File: src/rtl/rf_wb_arbiter.sv
// Round-robin arbiter sharing the register-file write port between NUM_REQ writeback sources.
// One registered output stage; writes to the zero register are absorbed and counted.
module rf_wb_arbiter #(
    parameter int NUM_REQ  = 3,
    parameter int DATA_W   = 64,
    parameter int ADDR_W   = 5,
    parameter int ZERO_REG = 31
) (
    input  logic                      clk_i,
    input  logic                      rst_i,
    input  logic                      stall_i,
    input  logic [NUM_REQ-1:0]        req_valid_i,
    input  logic [NUM_REQ*ADDR_W-1:0] req_addr_i,
    input  logic [NUM_REQ*DATA_W-1:0] req_data_i,
    output logic [NUM_REQ-1:0]        req_ready_o,
    output logic                      reg_write_o,
    output logic [ADDR_W-1:0]         wr_reg_o,
    output logic [DATA_W-1:0]         wr_data_o,
    output logic [31:0]               pend_mask_o,
    output logic [15:0]               drop_cnt_o
);

    localparam int PTR_W = $clog2(NUM_REQ);

    logic [PTR_W-1:0]  rr_ptr_q,    rr_ptr_d;
    logic              reg_write_q, reg_write_d;
    logic [ADDR_W-1:0] wr_reg_q,    wr_reg_d;
    logic [DATA_W-1:0] wr_data_q,   wr_data_d;
    logic [15:0]       drop_cnt_q,  drop_cnt_d;

    logic [NUM_REQ-1:0] grant;
    logic               xfer;
    logic [PTR_W-1:0]   gnt_idx;
    logic [ADDR_W-1:0]  sel_addr;
    logic [DATA_W-1:0]  sel_data;
    logic               sel_is_zero;

    // Scan starting at rr_ptr; the first valid requester wins.
    always_comb begin
        // NOTE: every signal gets a default before any conditional assignment, so no latch is inferred.
        grant    = '0;
        xfer     = 1'b0;
        gnt_idx  = '0;
        sel_addr = '0;
        sel_data = '0;
        if (!rst_i && !stall_i) begin
            for (int k = 0; k < NUM_REQ; k++) begin
                automatic int idx = (int'(rr_ptr_q) + k) % NUM_REQ;
                if (!xfer && req_valid_i[idx]) begin
                    xfer       = 1'b1;
                    grant[idx] = 1'b1;
                    gnt_idx    = PTR_W'(idx);
                    sel_addr   = req_addr_i[idx*ADDR_W +: ADDR_W];
                    sel_data   = req_data_i[idx*DATA_W +: DATA_W];
                end
            end
        end
    end

    assign sel_is_zero = (sel_addr == ADDR_W'(ZERO_REG));

    always_comb begin
        rr_ptr_d    = rr_ptr_q;
        reg_write_d = 1'b0;
        wr_reg_d    = wr_reg_q;
        wr_data_d   = wr_data_q;
        drop_cnt_d  = drop_cnt_q;
        if (xfer) begin
            rr_ptr_d = (gnt_idx == PTR_W'(NUM_REQ - 1)) ? '0 : gnt_idx + PTR_W'(1);
            if (sel_is_zero) begin
                if (drop_cnt_q != 16'hFFFF) begin
                    drop_cnt_d = drop_cnt_q + 16'd1;
                end
            end else begin
                reg_write_d = 1'b1;
                wr_reg_d    = sel_addr;
                wr_data_d   = sel_data;
            end
        end
    end

    always_ff @(posedge clk_i or posedge rst_i) begin
        if (rst_i) begin
            rr_ptr_q    <= '0;
            reg_write_q <= 1'b0;
            wr_reg_q    <= '0;
            wr_data_q   <= '0;
            drop_cnt_q  <= '0;
        end else begin
            // NOTE: state registers use non-blocking assignments so all flops update together at the edge.
            rr_ptr_q    <= rr_ptr_d;
            reg_write_q <= reg_write_d;
            wr_reg_q    <= wr_reg_d;
            wr_data_q   <= wr_data_d;
            drop_cnt_q  <= drop_cnt_d;
        end
    end

    always_comb begin
        pend_mask_o = '0;
        for (int i = 0; i < 32; i++) begin
            pend_mask_o[i] = reg_write_q && (int'(wr_reg_q) == i);
        end
    end

    assign req_ready_o = grant;
    assign reg_write_o = reg_write_q;
    assign wr_reg_o    = wr_reg_q;
    assign wr_data_o   = wr_data_q;
    assign drop_cnt_o  = drop_cnt_q;

endmodule

File: config.mk
export PLATFORM = asap7
export DESIGN_NAME = rf_wb_arbiter
export DESIGN_NICKNAME = d
export VERILOG_FILES = /design/src/rtl/rf_wb_arbiter.sv
export SDC_FILE = /design/constraint.sdc
export NUM_CORES = 1
export LEC_CHECK = 0
export BUFFER_PORTS_ARGS = -buffer_cell BUFx3_ASAP7_75t_R
export CAP_MARGIN = 30
export CORE_ASPECT_RATIO = 1.2
export CORE_MARGIN = 2.5
export CORE_UTILIZATION = 45
export CORNER = BC
export CTS_CLUSTER_DIAMETER = 50
export DETAILED_ROUTE_END_ITERATION = 8
export HOLD_SLACK_MARGIN = 12.0
export PLACE_DENSITY = 0.77
export SETUP_SLACK_MARGIN = 10.0
export SKIP_LAST_GASP = 1
export SYNTH_ARGS = -nofsm -noshare
export SYNTH_HDL_FRONTEND = slang
export SYNTH_SLANG_ARGS = --single-unit
File: constraint.sdc
# times in ps, capacitances in fF
create_clock -name clk_i -period 625 [get_ports clk_i]
set_clock_uncertainty 15 [all_clocks]
set_input_delay 156.25 -clock clk_i [delete_from_list [all_inputs] [get_ports clk_i]]
set_output_delay 156.25 -clock clk_i [all_outputs]
set_load 5 [all_outputs]
* Word level (Yosys, flattened, before mapping) *
Cells that the tools add are included.

word-level totals
  register bits after elaboration = 88
  output and inout bits = 121

operators by class
  add/subtract/negate cells = 4
  $mul = 3
  divide/modulo/power cells = 3
  magnitude comparators = 6
  eq/ne operators = 34
  shifts and indexed selects = 6
  multiplexer cells = 42
  bitwise gates (word level) = 3
  reductions and logical operators = 45

operators with widths
  kind                                                  count
  variable part select 192 x 32 -> 64 bit               3
  two-way mux 64 bit                                    4
  >= comparator 32 x 1 -> 1 bit, second input constant  3
  < comparator 32 x 4 -> 1 bit, second input constant   3
  multiplier 32 x 4 -> 32 bit, second input constant    3
  variable part select 15 x 32 -> 5 bit                 3
  == test 5 bit, second input constant                  17
  modulo 32 x 3 -> 32 bit, second input constant        2
  == test 5 x 4 -> 1 bit, second input constant         8
  logical AND 1 bit                                     38
  modulo 3 x 3 -> 32 bit, second input constant         1
  == test 5 x 3 -> 1 bit, second input constant         4
  two-way mux 5 bit                                     4
  two-way mux 3 bit                                     6
  two-way mux 1 bit                                     17
  adder 16 x 1 -> 16 bit, second input constant         1
  inequality test 16 bit, second input constant         1
  == test 5 x 2 -> 1 bit, second input constant         2
  two-way mux 2 bit                                     5
  binary-select mux 1 bit (select 2 bit)                3
  demux 1 bit (select 2 bit)                            3
  bitwise OR 3 bit                                      2
  == test 5 x 1 -> 1 bit, second input constant         1
  logical NOT 5 bit                                     1
  other kinds (8)                                       11

* Logic depth before layout (Yosys ltp) *
Gate-level depths: netlist (run 1).

  word-level depth = 17
  depth in mapped cells = 11

* Worst setup path after synthesis (run 1) *
Ideal clock, no wire load.

  path type = in2out
  start = input req_valid_i[0]
  end = output req_ready_o[1]
  data arrival time = 305.8 ps
  data required time = 453.8 ps
  slack = 148.0 ps
  stages = 7
  path through = BUFx3 -> INVx3 -> OA211x2 -> OR3x1 -> BUFx2 -> BUFx2 -> AND2x2

on the way
  longest elaborated chain between the ends = 13
  elaborated cells on any way between the ends = 25
  those cells by class = mux (19); bitwise (2); reduce/logical (4)

ends and longest elaborated chain
  element                                               RTL line  RTL
  start: declaration                                    12        input logic [NUM_REQ-1:0] req_valid_i,
  binary-select mux 1 bit (select 2 bit)                49        if (!xfer && req_valid_i[idx]) begin
  two-way mux 1 bit (implied by the code) (2 in a row)  49
  two-way mux 1 bit                                     49
  two-way mux 1 bit                                     46        if (!rst_i && !stall_i) begin
  logical NOT 1 bit                                     49
  logical AND 1 bit                                     49
  two-way mux 1 bit                                     49
  two-way mux 1 bit                                     46
  logical NOT 1 bit                                     49
  logical AND 1 bit                                     49
  two-way mux 3 bit *                                   49
  two-way mux 3 bit *                                   46
  end: declaration                                      15        output logic [NUM_REQ-1:0] req_ready_o,

Mark *: on every way between the ends. The rest lies on a longest branch, timed or not. The select of a mux whose other input is x is not followed.

* Final worst setup path (run 1) *
  start = register rr_ptr_q[0]
  end = output req_ready_o[0]

on the way
  longest elaborated chain between the ends = 14
  elaborated cells on any way between the ends = 45
  those cells by class = add/sub (2); div (3); order compare (6); mux (25); bitwise (2); reduce/logical (7)

ends and longest elaborated chain
  element                                                           RTL line  RTL
  start: declaration                                                25        logic [PTR_W-1:0] rr_ptr_q, rr_ptr_d;
  start signal: assignment                                          91        rr_ptr_q <= rr_ptr_d;
  branches (longest 12 deep; another with modulo 32 x 3 -> 32 bit)  --
  two-way mux 3 bit *                                               49
  two-way mux 3 bit *                                               46

Mark *: on every way between the ends. The select of a mux whose other input is x is not followed.

==> results of run 1 <==
synth_stat cells:
cell,instances,area (um^2)
INVx1,97,4.24
INVx3,1,0.0729
AOI221x1,1,0.204
AOI22x1,3,0.437
NOR2x1,11,0.962
OR4x1,8,0.816
DFFASRHQNx1,88,33.4
OA21x2,68,6.94
TIEHIx1,1,0.0437
AOI211x1,2,0.350
AND5x1,3,0.350
AO22x1,4,0.525
XNOR2x1,6,1.05
AND4x1,13,1.33
OA33x2,1,0.146
OR5x1,3,0.350
OR2x2,2,0.175
AOI21x1,8,0.933
AO221x1,4,0.583
AO222x2,65,11.4
BUFx6f,3,0.437
NAND2x1,10,0.875
OAI21x1,2,0.233
BUFx3,4,0.350
NOR3x1,1,0.160
XNOR2x2,8,1.28
AO32x1,2,0.233
OR3x1,17,1.49
BUFx2,50,3.65
OA211x2,7,0.816
AO21x1,82,7.17
AND2x2,35,3.06
AND3x1,23,2.01
path summary, 6_finish.rpt:
path	startpoint	to	cells after the start
setup / recovery	rr_ptr_q[0]	req_ready_o[0]	8
hold / removal	drop_cnt_o[15]	drop_cnt_o[15]	1
setup reg to reg	rr_ptr_q[0]	wr_data_o[47]	10
hold reg to reg	drop_cnt_o[15]	drop_cnt_o[15]	1
max in group asynchronous	rst_i	wr_data_o[55]	3
min in group asynchronous	rst_i	wr_reg_o[1]	3
state kept, by name, summed over array words and instances (netlist names):
register / cells
wr_data_o: 64
wr_reg_o: 5
drop_cnt_o: 16
rr_ptr_q: 2
reg_write_o: 1
power groups by stage:
stage                     Clock, mW  Sequential, mW  Combinational, mW
after floorplan                   0           0.290              0.493
after global placement            0           0.299              0.650
after detailed placement          0           0.300              0.652
after CTS                     0.130           0.294              0.654
after global routing          0.136           0.297              0.676
final                         0.128           0.294              0.652
metrics by stage:
step | utilization, % | setup WS, ps | hold slack (ps) | area [um^2] | power (mW)
2_1_floorplan | - | 148 | 28.3 | 89.8 | 0.783
3_3_place_gp | 63.7 | 114 | 30.4 | 119 | 0.949
3_5_place_dp | 63.8 | 126 | 30.7 | 119 | 0.952
4_1_cts | 64.7 | 125 | 30.8 | 121 | 1.08
5_1_grt | 64.7 | 108 | 32.3 | 121 | 1.11
6_report | 64.7 | 122 | 30.9 | 121 | 1.07
cell families after synthesis:
group | synth area share [%]
compound gates | 34.8
buf+inv | 10.2
other cells | 0.0509
xor+xnor | 2.71
simple gates | 13.5
flops | 38.8
layer usage:
metal	up-vias	global-route usage, %	wire (um)
M7	-	0	0
M6	0	0	0
M5	2	7.55	386
M4	219	7.04	514
M3	718	17.5	1300
M2	4248	19.0	922
M1	3000	-	-
critical path, delay by kind of cell, from the launching register on:
kind / cells / cell delay, ps
DFF: 1 / 41
and+or+nand+nor: 3 / 87
buffers and inverters: 5 / 137
final cells by class:
cell class	count	area, um^2	share of cell area, %
well taps	110	3.21	2.65
inverters	98	4.33	3.58
repair buffers	345	30.6	25.3
clock inverters	4	0.321	0.265
flip-flops and latches	88	33.4	27.6
multi-input cells	389	43.9	36.3
tie cells	88	3.85	3.18
clock buffers	12	1.30	1.07
==> impl_metrics.yaml, run 1 <==
clock_network:
  cts_sinks: 88
  clock_path_buffers: 2
  cts_hold_buf: 0
  clk_pin_slew_ps: 20
  cts_buffers: 9
  cts_root_buf: "BUFx4"
  cts_tree: "done"
  post_cts_resized: 0
  htreeDepth: 3
  cts_post_setup_buffers_inserted: 0
  clock_latency_ps: 49
floorplanning:
  die_x_um: 17.6
  dieArea_um2: 355
  design.core.area_um2: 187
  io_pins: 334
  die_h_um: 20.1
  start_util_pct: 46.0
  rows: 55
setup_path:
  crit_path_top_delay_cell: "INVx1"
  cp-start-kind: "register"
  ff2ff_setup_slack_ps: 157
  critPathMaxStageDelay_ps: 53
  worstPathCellList: "BUFx3 > INVx1 > AND3x1 > OR3x1 > BUFx3 > OR3x1 > INVx1 > BUFx3"
  critPathRequiredTime_ps: 454
  cp_max_fo: 32
  crit_type: "register to output pin"
  cp_common_cell: "BUFx3"
  cp-end-kind: "output pin"
  critPathArrivalTime_ps: 331
layout:
  final_cells: 1134
  drive_gt1_share_pct: 53.8
  final_common_cell: "BUFx3"
  layout.nets: 1232
  synthToLayoutAreaGrowth_pct: 40.6
  layout_common_cells: "BUFx3 (341), INVx1 (96), DFFASRHQNx1 (88), TIEHIx1 (88), AO21x1 (82)"
  n_fill_cell: 1023
  diodes: 0
power:
  seqPwrFrac_pct: 27.4
  p_per_area_mw_per_mm2: 8890
  vdd_drop_max_mv: 2.55
  p_leak_nw: 65.9
  swShare_pct: 41.2
  switchingPower_uw: 443
  clkPwrFrac_pct: 11.9
  internal-power_uw: 632
  comb_power_share_pct: 60.7
place:
  hpwl_um: 2520
  dpl.cell_count: 1118
  port_buffers: 333
  gp_congestion: 0.567
detailed_routing:
  wire_per_inst_um: 2.75
  drt_first_pass_iters: 4
  ant_nets: 0
  drc: 0
  vias_per_cell: 7.22
  wl_um: 3120
  drt-initial-drc-count: 294
  vias: 8187
synthesis:
  synth_cells: 633
  synthesis.area_um2: 86.0
  yosysSeqAreaShare_pct: 38.8
  synth-seq-cells: 88
  synth.distinct_cells: 33
  avgSynthCellArea_um2: 0.136
  ys_warn_count: 1
timing:
  worst_pin_slew_ps: 244
  hold_violations: 0
  maxSlewViolCount: 0
  setup_viol: 0
  relSlewSlack_pct: 23.6
  fmax_mhz: 1990
  period_needed_ps: 503
  fin_tns_setup_ps: 0
  rsz0062_at_grt: "no"
  finalCritPeriodShare_pct: 80.4
global_route:
  grt_overflow: 0
  grt_pass1_wl_um: 4500
  track_usage_pct: 10.2
  grt_pass1_vias: 7531
  grt_max_degree: 89
job:
  cap_viol_max_count: 0
run_status:
  status: "finished, final reports clean"
worst_hold_path:
  hp-class: "register to register"
No activity file was read; power rests on OpenSTA's default activity.
==> run 2: changes to the inputs <==
--- a/config.mk
+++ b/config.mk
@@ -5,6 +5,7 @@
 export SDC_FILE = /design/constraint.sdc
 export NUM_CORES = 1
 export LEC_CHECK = 0
+export ABC_AREA = 1
 export BUFFER_PORTS_ARGS = -buffer_cell BUFx3_ASAP7_75t_R
 export CAP_MARGIN = 30
 export CORE_ASPECT_RATIO = 1.2
@@ -14,7 +15,7 @@
 export CTS_CLUSTER_DIAMETER = 50
 export DETAILED_ROUTE_END_ITERATION = 8
 export HOLD_SLACK_MARGIN = 12.0
-export PLACE_DENSITY = 0.77
+export PLACE_DENSITY = 0.7
 export SETUP_SLACK_MARGIN = 10.0
 export SKIP_LAST_GASP = 1
 export SYNTH_ARGS = -nofsm -noshare
==> constraint.sdc (replaced) <==
# times in ps, capacitances in fF
create_clock -name clk_i -period 520 [get_ports clk_i]
set_clock_uncertainty 15 [all_clocks]
set_input_delay 130 -clock clk_i [delete_from_list [all_inputs] [get_ports clk_i]]
set_output_delay 130 -clock clk_i [all_outputs]
set_load 5 [all_outputs]
==> run 2 against run 1 <==
Synthesized cell count increased by 130%. Design area is 61% higher. Via count increased by 82%. Die area is 62% higher. Combinational power rose to 4.3 times the previous value.
==> impl_metrics.yaml, run 2 <==
detailed_routing:
  ant_nets: 0
  wire_per_inst_um: 2.79
  dr_wl_m4_um: 902
  drt_first_pass_iters: 5
  drc: 0
  drt-initial-drc-count: 628
  wl_um: 5350
  m2_length_um: 1720
  wl_m3_um: 2330
  vias_per_cell: 7.78
  vias: 14900
synthesis:
  yosysTopAreaCell: "DFFASRHQNx1"
  yosysSeqAreaShare_pct: 20.6
  ys.flop_type: "DFFASRHQNx1"
  synth-seq-cells: 88
  ys_async_sr_fraction_pct: 100
  yosys.area_share.xor_xnor_pct: 1.58
  synth_cells: 1437
  yosys-top-cells-count: "NOR2x1 (261), INVx1 (155), AO21x1 (141), AO221x1 (136), BUFx2 (123)"
  synth-compound-area-share_pct: 35.0
  yosysMostFrequentCell: "NOR2x1"
  synth_top_area_share_pct: 20.6
  synth.distinct_cells: 35
  synth_area_leaders: "DFFASRHQNx1 (21%), NOR2x1 (14%), AO221x1 (12%)"
  synth_fa_ha_area_share_pct: 0
  synthesis.area_um2: 162
  synth-simple-area-share_pct: 32.5
  synth_comb_area_leader: "compound AO/OA/AOI/OAI gates"
  ys_warn_count: 1
  avgSynthCellArea_um2: 0.113
floorplanning:
  die_x_um: 22.3
  design.core.area_um2: 355
  rows: 76
  die_h_um: 25.8
  start_util_pct: 45.8
  dieArea_um2: 576
  io_pins: 334
global_route:
  grt_pass1_vias: 13000
  track_usage_pct: 10.6
  grt.busiest_layer: "M2"
  grt_pass1_wl_um: 7770
  grtUsagem2_pct: 22.1
  use_m4_pct: 6.03
  grt_use_m3_pct: 19.4
  grt_overflow: 0
  grt_max_degree: 116
power:
  vdd_drop_max_mv: 4.75
  clkPwrFrac_pct: 5.2
  seqPwrFrac_pct: 13.1
  p_leak_nw: 103
  swShare_pct: 51.9
  p_per_area_mw_per_mm2: 17500
  internal-power_mw: 1.64
  power_mw: 3.42
  switchingPower_mw: 1.77
  comb_power_share_pct: 81.7
clock_network:
  post_cts_resized: 0
  clk_pin_slew_ps: 21
  cts_post_setup_buffers_inserted: 0
  cts_hold_buf: 0
  cts_buffers: 9
  cts_sinks: 88
  htreeDepth: 3
  cts_tree: "done"
  clock_latency_ps: 49
  clock_path_buffers: 2
  cts_root_buf: "BUFx4"
layout:
  fin_util_pct: 55.0
  synthToLayoutAreaGrowth_pct: 20.1
  final_common_cell: "BUFx3"
  diodes: 0
  final_cells: 1919
  layout.nets: 1975
  design_area_um2: 195
  largest_reg_flops: 64
  drive_gt1_share_pct: 28.9
  layout_common_cells: "BUFx3 (347), NOR2x1 (259), INVx1 (153), AO21x1 (141), AO221x1 (136)"
timing:
  hold_violations: 0
  maxSlewViolCount: 0
  finalCritPeriodShare_pct: 95.7
  fmax_mhz: 2010
  period_needed_ps: 497
  setup_ws_ps: 22.6
  fin_tns_setup_ps: 0
  relSlewSlack_pct: 6.33
  worst_pin_slew_ps: 300
  setup_viol: 0
  hold-worst-slack_ps: 30.9
  rsz0062_at_grt: "no"
setup_path:
  path_delay_family: "simple AND/OR/NAND/NOR gates"
  cp_num_buf_inv: 2
  critPathMaxStageDelay_ps: 52
  crit_type: "register to output pin"
  cp-end-kind: "output pin"
  critPathArrivalTime_ps: 352
  worstPathCellList: "BUFx3 > XOR2x2 > OAI21x1 > NOR2x2 > NAND2x2 > NOR2x1 > AO21x1 > NOR2x1 > AND3x1 > BUFx3"
  cp-start-kind: "register"
  cp_max_fo: 23
  crit_path_top_delay_cell: "DFFASRHQNx1"
  critPathRequiredTime_ps: 375
place:
  port_buffers: 333
  pre_cts_ws_ps: 29.6
  hpwl_um: 4080
  postPlaceCellArea_um2: 193
  dpl.cell_count: 1903
  gp_congestion: 0.575
worst_hold_path:
  hp-class: "register to register"
run_status:
  status: "finished, final reports clean"
job:
  cap_viol_max_count: 0
-- run 2: cell count changes after synthesis, sizes merged, moves of 61 or more --
| cell | previous run | this run |
|---|---|---|
| BUF | 57 | 129 |
| INV | 98 | 159 |
| AOI21 | 8 | 70 |
| NAND2 | 10 | 120 |
| AO222 | 65 | 0 |
| NOR2 | 11 | 266 |
| AO221 | 4 | 136 |
-- run 2: cell type report --
| type | instances | area (um^2) |
|---|---|---|
| Tap cell | 152 | 4.43 |
| Inverter | 159 | 7.06 |
| Tie cell | 88 | 3.85 |
| Fill cell | 2020 | 160 |
| Multi-Input combinational cell | 1060 | 113 |
| Timing Repair Buffer | 356 | 31.7 |
| Sequential cell | 88 | 33.4 |
| Clock inverter | 3 | 0.248 |
| Clock buffer | 13 | 1.69 |
-- run 2: worst paths after layout --
path / start / slack [ps] / cells past startpoint / endpoint
worst max-delay path: rr_ptr_q[0] / 23 / 10 / req_ready_o[0]
max in group asynchronous: rst_i / 335 / 3 / drop_cnt_o[0]
min in group asynchronous: rst_i / 77 / 3 / wr_data_o[52]
worst min-delay path: wr_data_o[15] / 31 / 3 / wr_data_o[15]
worst min register to register: wr_data_o[15] / 31 / 3 / wr_data_o[15]
worst max register to register: rr_ptr_q[0] / 43 / 13 / wr_data_o[31]
-- run 2: kinds of logic (layout without fill, tap and decap cells) --
logic type	Yosys count	in the layout
AO/OA/AOI/OAI	478	478
XOR/XNOR	16	16
buffers and inverters	288	531
flip-flops	88	88
other	1	88
AND/OR/NAND/NOR	566	566
-- run 2: metal layers --
| layer | vias to the layer above | part of all wire [%] |
|---|---|---|
| M7 | - | 0 |
| M3 | 1342 | 44 |
| M5 | 4 | 7.2 |
| M6 | 0 | 0.056 |
| M1 | 5586 | - |
| M4 | 236 | 17 |
| M2 | 7770 | 32 |
-- run 2: worst min-delay path, cell delays in order, from the launching register on --
cell and delay, ps:
DFFASRHQNx1 40, INVx1 8, AOI21x1 6, NOR2x1 6
-- run 2: power groups by stage --
stage	registers, mW	clock network, mW	logic (mW)
3_3_place_gp	0.454	0	2.75
2_1_floorplan	0.438	0	2.33
6_report	0.448	0.177	2.79
5_1_grt	0.453	0.186	2.90
4_1_cts	0.448	0.178	2.77
3_5_place_dp	0.455	0	2.77
==> run 3: changes to the inputs <==
--- a/config.mk
+++ b/config.mk
@@ -16,6 +16,7 @@
 export DETAILED_ROUTE_END_ITERATION = 8
 export HOLD_SLACK_MARGIN = 12.0
 export PLACE_DENSITY = 0.7
+export RECOVER_POWER = 25
 export SETUP_SLACK_MARGIN = 10.0
 export SKIP_LAST_GASP = 1
 export SYNTH_ARGS = -nofsm -noshare
==> run 3 against run 2 <==
The flow now finishes with violations (max-slew violations). Design area barely moved. Count of clock-buffer cells in the layout is the same. Critical path depth is the same. Flip-flop and latch count stayed put. Wire length about the same. Maximum frequency about the same. Utilization about the same. First-iteration DRC count unchanged. Register-to-register slack about the same. Power barely moved. Critical endpoint unchanged. Largest cell class unchanged.
==> impl_metrics.yaml, run 3 (same netlist as run 2, synthesis figures left out) <==
clock_network:
  cts_tree: "done"
  clock_latency_ps: 49
  post_cts_resized: 0
  cts_root_buf: "BUFx4"
  cts_sinks: 88
  htreeDepth: 3
  cts_hold_buf: 0
  clock_path_buffers: 2
  cts_post_setup_buffers_inserted: 0
  cts_buffers: 9
  clk_pin_slew_ps: 21
floorplanning:
  dieArea_um2: 576
  io_pins: 334
  rows: 76
  die_h_um: 25.8
  start_util_pct: 45.8
  design.core.area_um2: 355
  die_x_um: 22.3
layout:
  layout_common_cells: "BUFx3 (346), NOR2x1 (259), INVx1 (153), AO21x1 (141), AO221x1 (136)"
  largest_reg_flops: 64
  final_common_cell: "BUFx3"
  drive_gt1_share_pct: 28.9
  n_fill_cell: 2020
  multiInputGateArea_um2: 113
  synthToLayoutAreaGrowth_pct: 20.0
  final_cells: 1919
  layout.nets: 1975
  seq_area_um2: 33.4
  diodes: 0
detailed_routing:
  dr_wl_m4_um: 904
  wl_m3_um: 2330
  routed.top_layer: "M6"
  vias_per_cell: 7.78
  drt-initial-drc-count: 628
  drt_first_pass_iters: 5
  ant_nets: 0
  vias: 14900
  wl_um: 5350
  drc: 0
  wire_per_inst_um: 2.79
  m2_length_um: 1720
timing:
  fin_tns_setup_ps: 0
  fmax_mhz: 2010
  rsz0062_at_grt: "no"
  relSlewSlack_pct: -12.3
  hold_violations: 0
  worst_pin_slew_ps: 359
  finalCritPeriodShare_pct: 95.7
  period_needed_ps: 497
  setup_viol: 0
  maxSlewViolCount: 55
setup_path:
  critPathArrivalTime_ps: 352
  crit_path_top_delay_cell: "DFFASRHQNx1"
  timing.rr.start: "rr_ptr_q[0]"
  r2r-end: "wr_data_o[31]"
  critPathMaxStageDelay_ps: 52
  cp-start-kind: "register"
  cp-end-kind: "output pin"
  worstSetupEndpoint: "req_ready_o[0]"
  cp_max_fo: 23
  critPathRequiredTime_ps: 375
  ff2ff_setup_slack_ps: 44
  rr_worst_depth: 13
  crit_type: "register to output pin"
  crit_start: "rr_ptr_q[0]"
  worstPathCellList: "BUFx3 > XOR2x2 > OAI21x1 > NOR2x2 > NAND2x2 > NOR2x1 > AO21x1 > NOR2x1 > AND3x1 > BUFx3"
power:
  p_per_area_mw_per_mm2: 17500
  vdd_drop_max_mv: 4.75
  power_mw: 3.42
  p_leak_nw: 103
global_route:
  grt_max_degree: 116
  track_usage_pct: 10.6
  grt_overflow: 0
  grt_pass1_vias: 13000
  grt_pass1_wl_um: 7770
place:
  hpwl_um: 4080
  port_buffers: 333
  dpl.cell_count: 1903
  gp_congestion: 0.575
worst_hold_path:
  hp-class: "register to register"
job:
  cap_viol_max_count: 0
run_status:
  status: "finished, violations left"
  violations: "max-slew violations"
## run 3: changes by cell type in the layout (fill, tap and decap cells not counted)
| cell | delta |
|---|---|
| BUFx2 | +2 |
| BUFx3 | -1 |
| BUFx6f | -1 |
## run 3: critical path: cells and delay by family, from the launching register on
kind,cells,cell delay (ps)
simple gates,5,100
buf+inv,2,55
compound gates,2,52
flops,1,52
xor+xnor,1,36
## run 3: through the flow
stage | worst slack (ps) | utilization (%) | instance area, um^2 | hold slack, ps
after floorplan | 65.6 | - | 166 | 42.6
after global placement | 35.4 | 54.4 | 193 | 31.1
after detailed placement | 29.6 | 54.4 | 193 | 31.4
after CTS | 26.4 | 55.0 | 195 | 31.5
after global routing | 11.2 | 55.0 | 195 | 33.1
final | 22.6 | 55.0 | 195 | 30.9
## run 3: layer usage
metal | vias up | global-route usage, %
M1 | 5586 | -
M2 | 7763 | 22.1
M3 | 1343 | 19.4
M4 | 236 | 6.03
M5 | 4 | 4.78
M6 | 0 | 0
M7 | - | 0
## run 3: power by group
| part | internal (mW) | switching, mW |
|---|---|---|
| Sequential | 0.394 | 0.0545 |
| Clock | 0.0862 | 0.0913 |
| Combinational | 1.16 | 1.63 |
## run 3: layout make-up
class | count | share of cell area [%]
repair buffers | 356 | 16.2
flip-flops and latches | 88 | 17.1
well taps | 152 | 2.27
tie cells | 88 | 1.98
multi-input cells | 1060 | 57.8
clock inverters | 3 | 0.127
clock buffers | 13 | 0.868
inverters | 159 | 3.62
## run 3: how the worst min path moves through the flow
| stage | endpoint | from | depth (start not counted) | slack, ps |
|---|---|---|---|---|
| after floorplan | drop_cnt_o[0] | drop_cnt_o[0] | 2 | 43 |
| after global routing | wr_data_o[51] | wr_data_o[51] | 3 | 33 |
| after detailed placement | wr_data_o[1] | wr_data_o[1] | 3 | 31 |
| final | wr_data_o[15] | wr_data_o[15] | 3 | 31 |
| after global placement | wr_data_o[62] | wr_data_o[62] | 3 | 31 |
| after CTS | wr_data_o[1] | wr_data_o[1] | 3 | 32 |
